This run uses the IHP SG13G2 PDK with a modified .lib file. The gates' delay, capacitance and power values were changed, so the results differ from those of the original IHP SG13G2. The other PDK files (.lef, .gds, wire RC) are unchanged.

**config.mk**
```make
export PLATFORM = ihp-sg13g2
export DESIGN_NAME = act_pipe
export DESIGN_NICKNAME = d
export VERILOG_FILES = /design/src/rtl/act_pkg.sv /design/src/rtl/act_lane.sv /design/src/rtl/act_pipe.sv
export SDC_FILE = /design/constraint.sdc
export NUM_CORES = 1
export LEC_CHECK = 0
export BUFFER_PORTS_ARGS = -buffer_cell sg13g2_buf_2
export CAP_MARGIN = 20
export CORE_UTILIZATION = 58
export DETAILED_ROUTE_END_ITERATION = 10
export GPL_TIMING_DRIVEN = 1
export LIB_FILES = /design/modified/sg13g2_stdcell_typ_1p20V_25C.lib
export PLACE_DENSITY = 0.79
export SYNTH_ARGS = -nofsm -noshare
export SYNTH_HDL_FRONTEND = slang
export SYNTH_SLANG_ARGS = --single-unit
```
**constraint.sdc**
```tcl
create_clock -name clk -period 3 [get_ports clk]
set_clock_uncertainty 0.1 [all_clocks]
set_input_delay 0.15 -clock clk [delete_from_list [all_inputs] [get_ports clk]]
set_output_delay 0.15 -clock clk [all_outputs]
set_load 0.01 [all_outputs]
```
**src/rtl/act_pkg.sv**
```systemverilog
// Shared activation-unit definitions: per-lane function select encodings.
package act_pkg;

  typedef logic [1:0] act_mode_t;

  localparam act_mode_t ACT_ZERO  = 2'b00;
  localparam act_mode_t ACT_RELU  = 2'b01;
  localparam act_mode_t ACT_LEAKY = 2'b10;
  localparam act_mode_t ACT_CLIP  = 2'b11;

endpackage

```
**src/rtl/act_lane.sv**
```systemverilog
// Single-lane combinational activation: zero, ReLU, leaky ReLU or clipped ReLU.
module act_lane
  import act_pkg::*;
#(
  parameter int unsigned BITWIDTH   = 8,
  parameter int unsigned LEAK_SHIFT = 3
) (
  input  logic signed [BITWIDTH-1:0] x,
  input  act_mode_t                  mode,
  input  logic        [BITWIDTH-1:0] clip_val,
  output logic signed [BITWIDTH-1:0] y
);

  localparam logic [BITWIDTH-1:0] POS_MAX = {1'b0, {(BITWIDTH-1){1'b1}}};

  logic [BITWIDTH-1:0] clip_eff;

  // A ceiling with the sign bit set is meaningless for a signed lane; pin it to +max
  always_comb begin
    clip_eff = clip_val;
    if (clip_val[BITWIDTH-1]) begin
      clip_eff = POS_MAX;
    end
  end

  // Lane function select; arithmetic shift floors negative values toward -inf
  always_comb begin
    y = '0;
    case (mode)
      ACT_ZERO:  y = '0;
      ACT_RELU:  y = x[BITWIDTH-1] ? '0 : x;
      ACT_LEAKY: y = x[BITWIDTH-1] ? (x >>> LEAK_SHIFT) : x;
      ACT_CLIP: begin
        if (x[BITWIDTH-1]) begin
          y = '0;
        end else if (x > $signed(clip_eff)) begin
          y = $signed(clip_eff);
        end else begin
          y = x;
        end
      end
      default:   y = '0;
    endcase
  end

endmodule

```
**src/rtl/act_pipe.sv**
```systemverilog
// Multi-lane 2-stage valid/ready activation pipeline with saturating zero-lane counter.
module act_pipe
  import act_pkg::*;
#(
  parameter int unsigned BITWIDTH   = 8,
  parameter int unsigned NUM_CH     = 4,
  parameter int unsigned LEAK_SHIFT = 3,
  parameter int unsigned ZCNT_W     = 16
) (
  input  logic                         clk,
  input  logic                         reset_n,
  input  logic                         in_valid,
  output logic                         in_ready,
  input  logic [NUM_CH*BITWIDTH-1:0]   in_data,
  input  logic [1:0]                   mode,
  input  logic [BITWIDTH-1:0]          clip_val,
  output logic                         out_valid,
  input  logic                         out_ready,
  output logic [NUM_CH*BITWIDTH-1:0]   out_data,
  output logic [ZCNT_W-1:0]            zero_cnt,
  input  logic                         cnt_clr
);

  localparam int unsigned DW    = NUM_CH * BITWIDTH;
  localparam int unsigned PC_W  = $clog2(NUM_CH + 1);
  localparam int unsigned SUM_W = ZCNT_W + 1;

  logic            s1_valid;
  logic [DW-1:0]   s1_data;
  act_mode_t       s1_mode;
  logic [BITWIDTH-1:0] s1_clip;
  logic            s2_valid;
  logic            s1_adv_c;
  logic            s2_adv_c;
  logic [DW-1:0]   act_data_c;
  logic [PC_W-1:0] zero_lanes_c;
  logic [SUM_W-1:0] zc_sum_c;
  logic            out_fire_c;

  // Stage advance: a stage moves when empty or when the stage after it moves
  assign s2_adv_c   = ~s2_valid | out_ready;
  assign s1_adv_c   = ~s1_valid | s2_adv_c;
  assign in_ready   = s1_adv_c;
  assign out_valid  = s2_valid;
  assign out_fire_c = s2_valid & out_ready;

  // S1: capture the beat with its own mode and ceiling; payload loads only on a real beat
  always_ff @(posedge clk or negedge reset_n) begin
    if (!reset_n) begin
      s1_valid <= 1'b0;
      s1_data  <= '0;
      s1_mode  <= ACT_ZERO;
      s1_clip  <= '0;
    end else if (s1_adv_c) begin
      s1_valid <= in_valid;
      if (in_valid) begin
        s1_data <= in_data;
        s1_mode <= act_mode_t'(mode);
        s1_clip <= clip_val;
      end
    end
  end

  // Per-lane activation between S1 and S2
  for (genvar g = 0; g < NUM_CH; g++) begin : g_lane
    act_lane #(
      .BITWIDTH   (BITWIDTH),
      .LEAK_SHIFT (LEAK_SHIFT)
    ) u_lane (
      .x        (s1_data[g*BITWIDTH +: BITWIDTH]),
      .mode     (s1_mode),
      .clip_val (s1_clip),
      .y        (act_data_c[g*BITWIDTH +: BITWIDTH])
    );
  end

  // S2: register the activated result; holds while downstream stalls
  always_ff @(posedge clk or negedge reset_n) begin
    if (!reset_n) begin
      s2_valid <= 1'b0;
      out_data <= '0;
    end else if (s2_adv_c) begin
      s2_valid <= s1_valid;
      if (s1_valid) begin
        out_data <= act_data_c;
      end
    end
  end

  // Count lanes of the presented output that are exactly zero
  always_comb begin
    zero_lanes_c = '0;
    for (int i = 0; i < NUM_CH; i++) begin
      if (out_data[i*BITWIDTH +: BITWIDTH] == '0) begin
        zero_lanes_c = zero_lanes_c + PC_W'(1);
      end
    end
  end

  assign zc_sum_c = {1'b0, zero_cnt} + SUM_W'(zero_lanes_c);

  // Saturating statistics counter; clear wins over a same-cycle increment
  always_ff @(posedge clk or negedge reset_n) begin
    if (!reset_n) begin
      zero_cnt <= '0;
    end else if (cnt_clr) begin
      zero_cnt <= '0;
    end else if (out_fire_c) begin
      zero_cnt <= zc_sum_c[ZCNT_W] ? '1 : zc_sum_c[ZCNT_W-1:0];
    end
  end

endmodule

```
**ihp-sg13g2_excerpts/config.mk**
```make
# Excerpt of ihp-sg13g2/config.mk
# A value set with ?= is a default, which the design's own settings replace.
export DONT_USE_CELLS += \
sg13g2_lgcp_1 \
sg13g2_sighold \
sg13g2_slgcp_1 \
sg13g2_dfrbp_2
export IO_PLACER_V ?= Metal2
export IO_PLACER_H ?= Metal3
export MIN_ROUTING_LAYER    ?= Metal2
export MAX_ROUTING_LAYER    ?= Metal5
```
**ihp-sg13g2_excerpts/tech.lef**
```lef
# Excerpt of ihp-sg13g2/lef/sg13g2_tech.lef
LAYER Metal2
  TYPE ROUTING ;
  DIRECTION VERTICAL ;
  PITCH 0.48 ;
  WIDTH 0.20 ;
END Metal2
LAYER Metal3
  TYPE ROUTING ;
  DIRECTION HORIZONTAL ;
  PITCH 0.42 ;
  WIDTH 0.20 ;
END Metal3
LAYER Metal4
  TYPE ROUTING ;
  DIRECTION VERTICAL ;
  PITCH 0.48 ;
  WIDTH 0.20 ;
END Metal4
LAYER Metal5
  TYPE ROUTING ;
  DIRECTION HORIZONTAL ;
  PITCH 0.42 ;
  WIDTH 0.20 ;
END Metal5
# Excerpt of ihp-sg13g2/lef/sg13g2_stdcell.lef
SITE CoreSite
  CLASS CORE ;
  SIZE 0.48 BY 3.78 ;
END CoreSite
```
**ihp-sg13g2_excerpts/setRC.tcl**
```tcl
# Excerpt of ihp-sg13g2/setRC.tcl
# Resistance in kohm and capacitance in pF, per um of wire. Final timing uses extracted values instead.
set_layer_rc -layer Metal2 -resistance 2.53519E-03 -capacitance 1.69121E-04
set_layer_rc -layer Metal3 -resistance 1.54329E-03 -capacitance 1.82832E-04
set_layer_rc -layer Metal4 -resistance 6.31424E-04 -capacitance 1.66454E-04
set_layer_rc -layer Metal5 -resistance 6.84051E-04 -capacitance 8.57431E-05
set_wire_rc -signal -resistance 2.07259E-03 -capacitance 1.73072E-04
set_wire_rc -clock -resistance 2.48603E-03 -capacitance 1.44812E-04
```
**ihp-sg13g2_excerpts/modified/cells.lib**
```liberty
/* modified .lib: these are not the original PDK's values */
/* An excerpt, not the whole library; the values are the modified ones that the flow read. It holds,
   for a selection of cell families, the type with the most total area after synthesis. It also
   covers part of the worst setup path after synthesis. Delay tables are given for some arcs of that
   path, cut to the rows and columns near its slews and loads. Where several tables fit an arc's
   edges, the slowest sets its delay; tables that set no delay on this path are left out. The other
   tables are samples, cut to their first index points. Everything else is left out. */
/* /design/modified/sg13g2_stdcell_typ_1p20V_25C.lib (modified) */
library (sg13g2_stdcell_typ_1p20V_25C) {
  delay_model : table_lookup;
  capacitive_load_unit (1,pf);
  leakage_power_unit : "1pW";
  time_unit : "1ns";
  voltage_unit : "1V";
  input_threshold_pct_fall : 50;
  input_threshold_pct_rise : 50;
  nom_voltage : 1.2;
  output_threshold_pct_fall : 50;
  output_threshold_pct_rise : 50;
  slew_lower_threshold_pct_fall : 20;
  slew_lower_threshold_pct_rise : 20;
  slew_upper_threshold_pct_fall : 80;
  slew_upper_threshold_pct_rise : 80;
  power_lut_template (POWER_7x7ds1) {
    variable_1 : input_transition_time;
    variable_2 : total_output_net_capacitance;
  }
  lu_table_template (TIMING_DELAY_7x7ds1) {
    variable_1 : input_net_transition;
    variable_2 : total_output_net_capacitance;
  }
  power_lut_template (passive_POWER_7x1ds1) {
    variable_1 : input_transition_time;
  }
  cell (sg13g2_a21o_1) {
    area : 12.7008;
    pin (X) {
      direction : "output";
      function : "((A1*A2)+B1)";
      timing () {
        related_pin : "A1";
        timing_sense : positive_unate;
        timing_type : combinational;
        when : "!B1";
        cell_fall (TIMING_DELAY_7x7ds1) {
          index_1 ("0.0186, 0.0966, 0.174");
          index_2 ("0.001, 0.0234");
          values ( \
            "0.104916, 0.177464", \
            "0.138982, 0.212302", \
            "0.161883, 0.237212" \
          );
        }
      }
    }
    pin (A1) {
      direction : "input";
      capacitance : 0.00225559;
    }
    pin (A2) {
      direction : "input";
      capacitance : 0.00233009;
    }
    pin (B1) {
      direction : "input";
      capacitance : 0.00218425;
    }
  }
  cell (sg13g2_a22oi_1) {
    area : 10.8486;
    cell_leakage_power : 141.642;
    pin (Y) {
      direction : "output";
      function : "!((A1*A2)+(B1*B2))";
      timing () {
        related_pin : "B1";
        timing_sense : negative_unate;
        timing_type : combinational;
        when : "(A1 * !A2)";
        cell_fall (TIMING_DELAY_7x7ds1) {
          index_1 ("0.0966, 0.174");
          index_2 ("0.001, 0.0234");
          values ( \
            "0.0741842, 0.193544", \
            "0.0920545, 0.229546" \
          );
        }
      }
    }
    pin (A1) {
      direction : "input";
      capacitance : 0.002576;
    }
    pin (A2) {
      direction : "input";
      capacitance : 0.00256942;
    }
    pin (B1) {
      direction : "input";
      capacitance : 0.00252143;
    }
    pin (B2) {
      direction : "input";
      capacitance : 0.00250277;
    }
  }
  cell (sg13g2_and2_1) {
    area : 9.072;
    cell_leakage_power : 130.73;
    pin (X) {
      direction : "output";
      function : "(A*B)";
      timing () {
        related_pin : "A";
        timing_sense : positive_unate;
        timing_type : combinational;
        cell_rise (TIMING_DELAY_7x7ds1) {
          index_1 ("0.0186, 0.0966, 0.174");
          index_2 ("0.001, 0.0234, 0.039");
          values ( \
            "0.0676235, 0.137784, 0.182361", \
            "0.100457, 0.17161, 0.216109", \
            "0.122003, 0.193999, 0.238729" \
          );
        }
      }
    }
    pin (A) {
      direction : "input";
      capacitance : 0.00289852;
    }
    pin (B) {
      direction : "input";
      capacitance : 0.00289118;
    }
  }
  cell (sg13g2_buf_1) {
    area : 7.2576;
    cell_leakage_power : 148.928;
    pin (X) {
      direction : "output";
      function : "A";
    }
    pin (A) {
      direction : "input";
      capacitance : 0.00199178;
    }
  }
  cell (sg13g2_buf_4) {
    area : 14.5152;
    pin (X) {
      direction : "output";
      function : "A";
      timing () {
        related_pin : "A";
        timing_sense : positive_unate;
        timing_type : combinational;
        cell_fall (TIMING_DELAY_7x7ds1) {
          index_1 ("0.0186, 0.0966");
          index_2 ("0.001, 0.0936, 0.156");
          values ( \
            "0.0736846, 0.149442, 0.19123", \
            "0.117817, 0.194765, 0.236737" \
          );
        }
      }
    }
    pin (A) {
      direction : "input";
      capacitance : 0.00325789;
    }
  }
  cell (sg13g2_dfrbpq_1) {
    area : 48.9888;
    cell_leakage_power : 459.464;
    pin (Q) {
      direction : "output";
      function : "IQ";
      timing () {
        related_pin : "CLK";
        timing_sense : non_unate;
        timing_type : rising_edge;
        cell_fall (TIMING_DELAY_7x7ds1) {
          index_1 ("0.0186, 0.0966");
          index_2 ("0.001, 0.0234, 0.039");
          values ( \
            "0.277713, 0.376412, 0.438716", \
            "0.345409, 0.444335, 0.506885" \
          );
        }
      }
    }
    pin (CLK) {
      direction : "input";
      capacitance : 0.00301895;
      internal_power () {
        rise_power (passive_POWER_7x1ds1) {
          index_1 ("0.0186, 0.0966");
          values ( \
            "0.0133666, 0.0128992" \
          );
        }
      }
    }
    pin (D) {
      direction : "input";
      capacitance : 0.00154739;
    }
    pin (RESET_B) {
      direction : "input";
      capacitance : 0.00554446;
    }
    ff (IQ,IQN) {
      clear : "RESET_B'";
      clocked_on : "CLK";
      next_state : "D";
    }
  }
  cell (sg13g2_inv_1) {
    area : 5.4432;
    cell_leakage_power : 62.3732;
    pin (Y) {
      direction : "output";
      function : "!(A)";
      timing () {
        related_pin : "A";
        timing_sense : negative_unate;
        timing_type : combinational;
        cell_rise (TIMING_DELAY_7x7ds1) {
          index_1 ("0.0186, 0.0966, 0.174");
          index_2 ("0.001, 0.0234, 0.039");
          values ( \
            "0.0386616, 0.159606, 0.240898", \
            "0.0748868, 0.239473, 0.324003", \
            "0.0929835, 0.302736, 0.397126" \
          );
        }
      }
    }
    pin (A) {
      direction : "input";
      capacitance : 0.0029248;
    }
  }
  cell (sg13g2_mux2_1) {
    area : 18.144;
    cell_leakage_power : 197.071;
    pin (X) {
      direction : "output";
      function : "(!S*A0)+(S*A1)";
      timing () {
        related_pin : "A0";
        timing_sense : positive_unate;
        timing_type : combinational;
        cell_rise (TIMING_DELAY_7x7ds1) {
          index_1 ("0.0186, 0.0966");
          index_2 ("0.001, 0.0234, 0.039");
          values ( \
            "0.117421, 0.222382, 0.288357", \
            "0.170204, 0.27566, 0.341778" \
          );
        }
      }
      internal_power () {
        related_pin : "S";
        rise_power (POWER_7x7ds1) {
          index_1 ("0.0186, 0.0966");
          index_2 ("0.001, 0.0234");
          values ( \
            "0.00780602, 0.00813334", \
            "0.00772747, 0.00803819" \
          );
        }
      }
    }
    pin (A0) {
      direction : "input";
      capacitance : 0.00266933;
    }
    pin (A1) {
      direction : "input";
      capacitance : 0.00276923;
    }
    pin (S) {
      direction : "input";
      capacitance : 0.0048483;
    }
  }
  cell (sg13g2_nand3_1) {
    area : 9.072;
    cell_leakage_power : 74.9789;
    pin (Y) {
      direction : "output";
      function : "!(A*B*C)";
      timing () {
        related_pin : "C";
        timing_sense : negative_unate;
        timing_type : combinational;
        cell_rise (TIMING_DELAY_7x7ds1) {
          index_1 ("0.0966, 0.174, 0.3294");
          index_2 ("0.001, 0.0234");
          values ( \
            "0.109921, 0.248474", \
            "0.141118, 0.311852", \
            "0.182728, 0.412239" \
          );
        }
      }
    }
    pin (A) {
      direction : "input";
      capacitance : 0.00308135;
    }
    pin (B) {
      direction : "input";
      capacitance : 0.00322015;
    }
    pin (C) {
      direction : "input";
      capacitance : 0.00318771;
    }
  }
  cell (sg13g2_nor2_1) {
    area : 7.2576;
    cell_leakage_power : 99.5082;
    pin (Y) {
      direction : "output";
      function : "!(A+B)";
    }
    pin (A) {
      direction : "input";
      capacitance : 0.00273661;
    }
    pin (B) {
      direction : "input";
      capacitance : 0.00262715;
    }
  }
  cell (sg13g2_nor4_1) {
    area : 10.8864;
    pin (Y) {
      direction : "output";
      function : "!(A+B+C+D)";
      timing () {
        related_pin : "A";
        timing_sense : negative_unate;
        timing_type : combinational;
        cell_rise (TIMING_DELAY_7x7ds1) {
          index_1 ("0.0966, 0.174");
          index_2 ("0.001, 0.0234");
          values ( \
            "0.223034, 0.645703", \
            "0.249659, 0.676212" \
          );
        }
      }
    }
    pin (A) {
      direction : "input";
      capacitance : 0.00268807;
    }
    pin (B) {
      direction : "input";
      capacitance : 0.0027027;
    }
    pin (C) {
      direction : "input";
      capacitance : 0.0026751;
    }
    pin (D) {
      direction : "input";
      capacitance : 0.00254933;
    }
  }
  cell (sg13g2_o21ai_1) {
    area : 9.072;
    cell_leakage_power : 115.242;
    pin (Y) {
      direction : "output";
      function : "!((A1+A2)*B1)";
      timing () {
        related_pin : "A1";
        timing_sense : negative_unate;
        timing_type : combinational;
        cell_rise (TIMING_DELAY_7x7ds1) {
          index_1 ("0.0186, 0.0966, 0.174");
          index_2 ("0.001, 0.0234, 0.039");
          values ( \
            "0.0675099, 0.225863, 0.334294", \
            "0.0963018, 0.258592, 0.367309", \
            "0.115023, 0.286603, 0.395717" \
          );
        }
      }
      internal_power () {
        related_pin : "B1";
        rise_power (POWER_7x7ds1) {
          index_1 ("0.0186, 0.0966, 0.174");
          index_2 ("0.001, 0.0234, 0.039");
          values ( \
            "0.00160531, 0.00209212, 0.00208489", \
            "0.00145993, 0.00186839, 0.00190533", \
            "0.00160048, 0.00173127, 0.00186052" \
          );
        }
      }
    }
    pin (A1) {
      direction : "input";
      capacitance : 0.00306811;
    }
    pin (A2) {
      direction : "input";
      capacitance : 0.00303995;
    }
    pin (B1) {
      direction : "input";
      capacitance : 0.00292076;
    }
  }
  cell (sg13g2_or2_1) {
    area : 9.072;
    cell_leakage_power : 162.002;
    pin (X) {
      direction : "output";
      function : "(A+B)";
    }
    pin (A) {
      direction : "input";
      capacitance : 0.00313531;
    }
    pin (B) {
      direction : "input";
      capacitance : 0.00291734;
    }
  }
  cell (sg13g2_or4_1) {
    area : 14.5152;
    pin (X) {
      direction : "output";
      function : "(A+B+C+D)";
      timing () {
        related_pin : "D";
        timing_sense : positive_unate;
        timing_type : combinational;
        cell_fall (TIMING_DELAY_7x7ds1) {
          index_1 ("0.0186, 0.0966");
          index_2 ("0.001, 0.0234, 0.039");
          values ( \
            "0.244848, 0.395744, 0.468643", \
            "0.289842, 0.441354, 0.513592" \
          );
        }
      }
    }
    pin (A) {
      direction : "input";
      capacitance : 0.00328657;
    }
    pin (B) {
      direction : "input";
      capacitance : 0.00317138;
    }
    pin (C) {
      direction : "input";
      capacitance : 0.00312978;
    }
    pin (D) {
      direction : "input";
      capacitance : 0.00302551;
    }
  }
  cell (sg13g2_xnor2_1) {
    area : 14.5152;
    cell_leakage_power : 253.197;
    pin (Y) {
      direction : "output";
      function : "!(A^B)";
      timing () {
        related_pin : "A";
        timing_sense : non_unate;
        timing_type : combinational;
        cell_rise (TIMING_DELAY_7x7ds1) {
          index_1 ("0.0186, 0.0966");
          index_2 ("0.001, 0.0234");
          values ( \
            "0.0576599, 0.1976", \
            "0.0868541, 0.231698" \
          );
        }
      }
    }
    pin (A) {
      direction : "input";
      capacitance : 0.00635262;
    }
    pin (B) {
      direction : "input";
      capacitance : 0.00574979;
    }
  }
}
```
# results with the modified .lib
# Use of the excerpt's cells after synthesis
[synth_cells_by_type] cell="dfrbpq_1" count=92 total_area_um2=4507.0
[synth_cells_by_type] cell="mux2_1" count=64 total_area_um2=1161.2
[synth_cells_by_type] cell="o21ai_1" count=57 total_area_um2=517.1
[synth_cells_by_type] cell="buf_1" count=62 total_area_um2=450.0
[synth_cells_by_type] cell="a22oi_1" count=30 total_area_um2=325.5
[synth_cells_by_type] cell="nand3_1" count=35 total_area_um2=317.5
[synth_cells_by_type] cell="nor2_1" count=38 total_area_um2=275.8
[synth_cells_by_type] cell="a21o_1" count=19 total_area_um2=241.3
[synth_cells_by_type] cell="inv_1" count=34 total_area_um2=185.1
[synth_cells_by_type] cell="or2_1" count=14 total_area_um2=127.0
[synth_cells_by_type] cell="buf_4" count=6 total_area_um2=87.1
[synth_cells_by_type] cell="xnor2_1" count=5 total_area_um2=72.6
[synth_cells_by_type] cell="and2_1" count=7 total_area_um2=63.5
[synth_cells_by_type] cell="or4_1" count=4 total_area_um2=58.1
[synth_cells_by_type] cell="nor4_1" count=4 total_area_um2=43.5
[synth_cells_by_type] cell="types not in the excerpt (19)" count=190 total_area_um2=2014.0
[synth_cells_by_type] cell="total" count=661 total_area_um2=10446.2

# Cell delays on the worst setup path before layout
# Ideal clock, no wire load.
[synth_path_start] path_type="reg2reg" launch_clock_arrival_ns=0.0000
[synth_arcs] cell="dfrbpq_1" arc="CLK -> Q" edge_in_out="rise -> fall" input_transition_ns=0.0000 fanout=4 output_load_pF=0.0189 arc_delay_ns=0.3402 out_arrival_ns=0.3402
[synth_arcs] cell="nor4_1" arc="A -> Y" edge_in_out="fall -> rise" input_transition_ns=0.1182 fanout=2 output_load_pF=0.0059 arc_delay_ns=0.3231 out_arrival_ns=0.6633
[synth_arcs] cell="nand4_1" arc="D -> Y" edge_in_out="rise -> fall" input_transition_ns=0.2669 fanout=2 output_load_pF=0.0059 arc_delay_ns=0.3290 out_arrival_ns=0.9923
[synth_arcs] cell="nand3_1" arc="C -> Y" edge_in_out="fall -> rise" input_transition_ns=0.2245 fanout=1 output_load_pF=0.0026 arc_delay_ns=0.1685 out_arrival_ns=1.1608
[synth_arcs] cell="a22oi_1" arc="B1 -> Y" edge_in_out="rise -> fall" input_transition_ns=0.1221 fanout=1 output_load_pF=0.0031 arc_delay_ns=0.0919 out_arrival_ns=1.2527
[synth_arcs] cell="buf_4" arc="A -> X" edge_in_out="fall -> fall" input_transition_ns=0.0904 fanout=5 output_load_pF=0.0194 arc_delay_ns=0.1296 out_arrival_ns=1.3823
[synth_arcs] cell="a21o_1" arc="A1 -> X" edge_in_out="fall -> fall" input_transition_ns=0.0378 fanout=1 output_load_pF=0.0031 arc_delay_ns=0.1202 out_arrival_ns=1.5025
[synth_arcs] cell="buf_4" arc="A -> X" edge_in_out="fall -> fall" input_transition_ns=0.0368 fanout=5 output_load_pF=0.0151 arc_delay_ns=0.0956 out_arrival_ns=1.5981
[synth_arcs] cell="or4_1" arc="D -> X" edge_in_out="fall -> fall" input_transition_ns=0.0322 fanout=1 output_load_pF=0.0031 arc_delay_ns=0.2670 out_arrival_ns=1.8651
[synth_arcs] cell="nand4_1" arc="C -> Y" edge_in_out="fall -> rise" input_transition_ns=0.0752 fanout=1 output_load_pF=0.0015 arc_delay_ns=0.1030 out_arrival_ns=1.9681
[synth_path_end] arrival_ns=1.9681 required_ns=2.6442 path_slack_ns=0.6761

# results with the modified .lib
==> flow_metrics.py <==
metrics = {
    "global_route": {
        "use_metal4_pct": 0.939,
        "grt_max_degree": 17,
        "grt_pass1_vias": 5436,
        "grt_use_total_pct": 11.2,
        "grt_first_pass_wirelength_um": 36800,
        "grtUsagemetal2_pct": 29.5,
        "top_usage_layer": "Metal2",
        "metal3_usage_pct": 16.0,
        "antenna_found_initial": 0,
        "grt_overflow_total": 0,
    },
    "synth": {
        "synth_warnings": 1,
        "yosys.area.top_type": "dfrbpq_1",
        "syn_area_per_cell_um2": 15.8,
        "synth.top_cell.area_share_pct": 43.1,
        "syn-num-nets": 708,
        "syn_area_um2": 10400,
        "ys_types": 34,
        "ys_seq_area_share_pct": 43.1,
        "ys_ff_latch": 92,
        "ys.flop_type": "dfrbpq_1",
        "synthCells": 661,
        "synth.top_cells.by_area": "dfrbpq_1, mux2_1, o21ai_1, buf_1, a22oi_1",
    },
    "status": {
        "violations": "fanout limit",
        "status": "finished with violations",
    },
    "clock_network": {
        "cts_buffers": 17,
        "clock_path_buffers": 2,
        "clock-root-buffer": "buf_4",
        "path_clk_slew_ns": 0.04,
        "ctsResizeCount": 0,
        "htree_num_levels": 4,
        "clock_sinks": 92,
        "tritoncts": "done",
        "clock_latency_ns": 0.39,
    },
    "setup_path": {
        "crit_buf_inv": 0,
        "slowest_delay_ns": 0.45,
        "worstPathRequired_ns": 2.97,
        "arrival_ns": 2.74,
        "critPathCaptureType": "register",
        "path_class": "reg -> reg",
        "worst_path_most_repeated_cell": "nand4_1",
        "slowest_stage": "nor4_1",
        "cp_max_fo": 6,
        "path_cells": "nor4_1 > a22oi_1 > a21oi_2 > nand4_1 > a21o_1 > nand3_1 > nand4_1",
        "r2r_setup_slack_ns": 0.23,
        "crit_family": "simple AND/OR/NAND/NOR gates",
        "startpoint_type": "register",
    },
    "floorplan": {
        "die_w_um": 169,
        "start_util_pct": 59.0,
        "die_y_um": 169,
        "rows": 35,
        "core_area_um2": 17700,
        "die-area_um2": 28600,
        "num_io_pins": 97,
        "taps": 0,
    },
    "timing": {
        "fin_crit_sh_pct": 92.5,
        "min_period_ns": 2.77,
        "maxSlewHeadroom_pct": 75.4,
        "rsz0062_at_grt": "false",
        "holdWs_ns": 0.0481,
        "setup_violations": 0,
        "worstMarginPinSlew_ns": 0.616,
        "fanout_violations": 1,
        "max_freq_ghz": 0.360,
        "setup_tns_ns": 0,
        "slew_viol_final": 0,
        "hold_violations": 0,
    },
    "placement": {
        "gp_congestion": 0.505,
        "dpl.hpwl_um": 17700,
        "dp.cells": 739,
        "port_buffers": 96,
    },
    "cells_and_area": {
        "post_route_cells_drive_above_1_share_pct": 17.2,
        "diodes": 0,
        "post-route-util_pct": 69.5,
        "layout.nets": 852,
        "areaGrowthSynthToFinish_pct": 17.8,
        "fin_cells": 807,
    },
    "power_and_ir_drop": {
        "power.total_w": 0.00396,
        "power_density_nw_per_um2": 322,
        "p_leak_nw": 472,
        "vdd_drop_max_uv": 6290,
    },
    "routing": {
        "drt_iter0_markers": 469,
        "firstDrtPassIters": 5,
        "wirelength_um": 23300,
        "wl_per_cell_um": 28.9,
        "antenna_left": 0,
        "vias_per_cell": 6.93,
        "drc": 0,
        "num_vias": 5596,
    },
    "run": {
        "drv_cap": 0,
    },
    "worst_hold_path": {
        "hold_class": "in -> async",
    },
}
sequential cells by signal (all words and copies together) (netlist names):
| name | flops |
|---|---|
| s1_valid | 1 |
| zero_cnt | 16 |
| s1_clip | 8 |
| out_valid | 1 |
| s1_data | 32 |
| out_data | 32 |
| s1_mode | 2 |
cells in the final DEF (no fill, tap or decap), types with 3 or more instances in the layout:
master,netlist,layout
xnor2_1,5,5
mux2_1,64,64
dlygate4sd3_1,0,44
nor4_2,8,8
buf_1,62,53
or4_1,4,4
a21oi_1,29,29
nor4_1,4,4
buf_2,2,100
nor3_1,9,9
o21ai_1,57,57
inv_1,34,34
nor2_2,3,3
nand2b_1,19,19
a21o_1,19,19
a21oi_2,4,4
buf_8,2,16
nand2_1,39,39
a221oi_1,15,15
and2_1,7,7
dfrbpq_1,92,92
buf_4,6,5
a22oi_1,30,30
nand4_1,22,22
nor2_1,38,38
nor2b_1,17,17
nand3_1,35,35
or2_1,14,14
nand3b_1,15,15
final timing paths:
kind	start	endpoint	cells after the start
max	out_data[18]	zero_cnt[8]	7
min	reset_n	out_data[13]	1
max reg2reg	out_data[18]	zero_cnt[8]	7
min reg2reg	out_data[5]	out_data[5]	1
max in group asynchronous	reset_n	zero_cnt[0]	4
min in group clk	out_ready	out_valid	3
Yosys cell counts, types with 6 or more instances:
cell type   n
dfrbpq_1   92
mux2_1     64
buf_1      62
o21ai_1    57
nand2_1    39
nor2_1     38
nand3_1    35
inv_1      34
a22oi_1    30
a21oi_1    29
nand4_1    22
a21o_1     19
nand2b_1   19
nor2b_1    17
a221oi_1   15
nand3b_1   15
or2_1      14
nor3_1      9
nor4_2      8
and2_1      7
buf_4       6
metrics by stage:
step                      instance area [µm²]  worst slack, ns
after global routing                    12300          0.00410
after detailed placement                11100            0.247
after global placement                  11100            0.359
after floorplan                         10400            0.676
final                                   12300            0.225
after CTS                               12300            0.214
cell type report:
| cell class | instances | area (µm²) |
|---|---|---|
| clock buffers | 21 | 450 |
| multi-input cells | 463 | 5150 |
| flip-flops and latches | 92 | 4510 |
| repair buffers | 197 | 2010 |
| fillers | 835 | 5410 |
| inverters | 34 | 185 |
worst register-to-register path: stages, from the launching register on:
cell and delay [ns]:
dfrbpq_1 0.38, nor4_1 0.45, a22oi_1 0.34, a21oi_2 0.19
nand4_1 0.32, a21o_1 0.26, nand3_1 0.14, nand4_1 0.26
per-layer routing:
layer   wire length, µm  vias to the layer above
Metal5               61                        -
Metal1                -                     2699
Metal2            11800                     2606
Metal3             9660                      279
Metal4             1820                       12
power breakdown:
part           switching [W]  internal [W]  total (W)
Sequential          0.000171       0.00228    0.00246
Combinational       0.000397      0.000373   0.000770
Clock               0.000317      0.000416   0.000733
Total               0.000885       0.00307    0.00396
kinds of logic (layout without fill, tap and decap cells):
family | Yosys count | count (layout) | share of synthesized area [%]
AO/OA/AOI/OAI | 154 | 154 | 15.5
XOR/XNOR | 6 | 6 | 0.834
buffers and inverters | 106 | 252 | 7.54
flip-flops | 92 | 92 | 43.1
multiplexers | 64 | 64 | 11.1
AND/OR/NAND/NOR | 239 | 239 | 21.8
repair_timing:
| action | in CTS | in global routing |
|---|---|---|
| hold buffers | 44 | 0 |
| endpoints found under the hold margin | 45 | 0 |
| endpoints found under the setup margin | 0 | 4 |
| setup buffers | 0 | 3 |
Note: power is estimated with default switching activity, not from simulation.
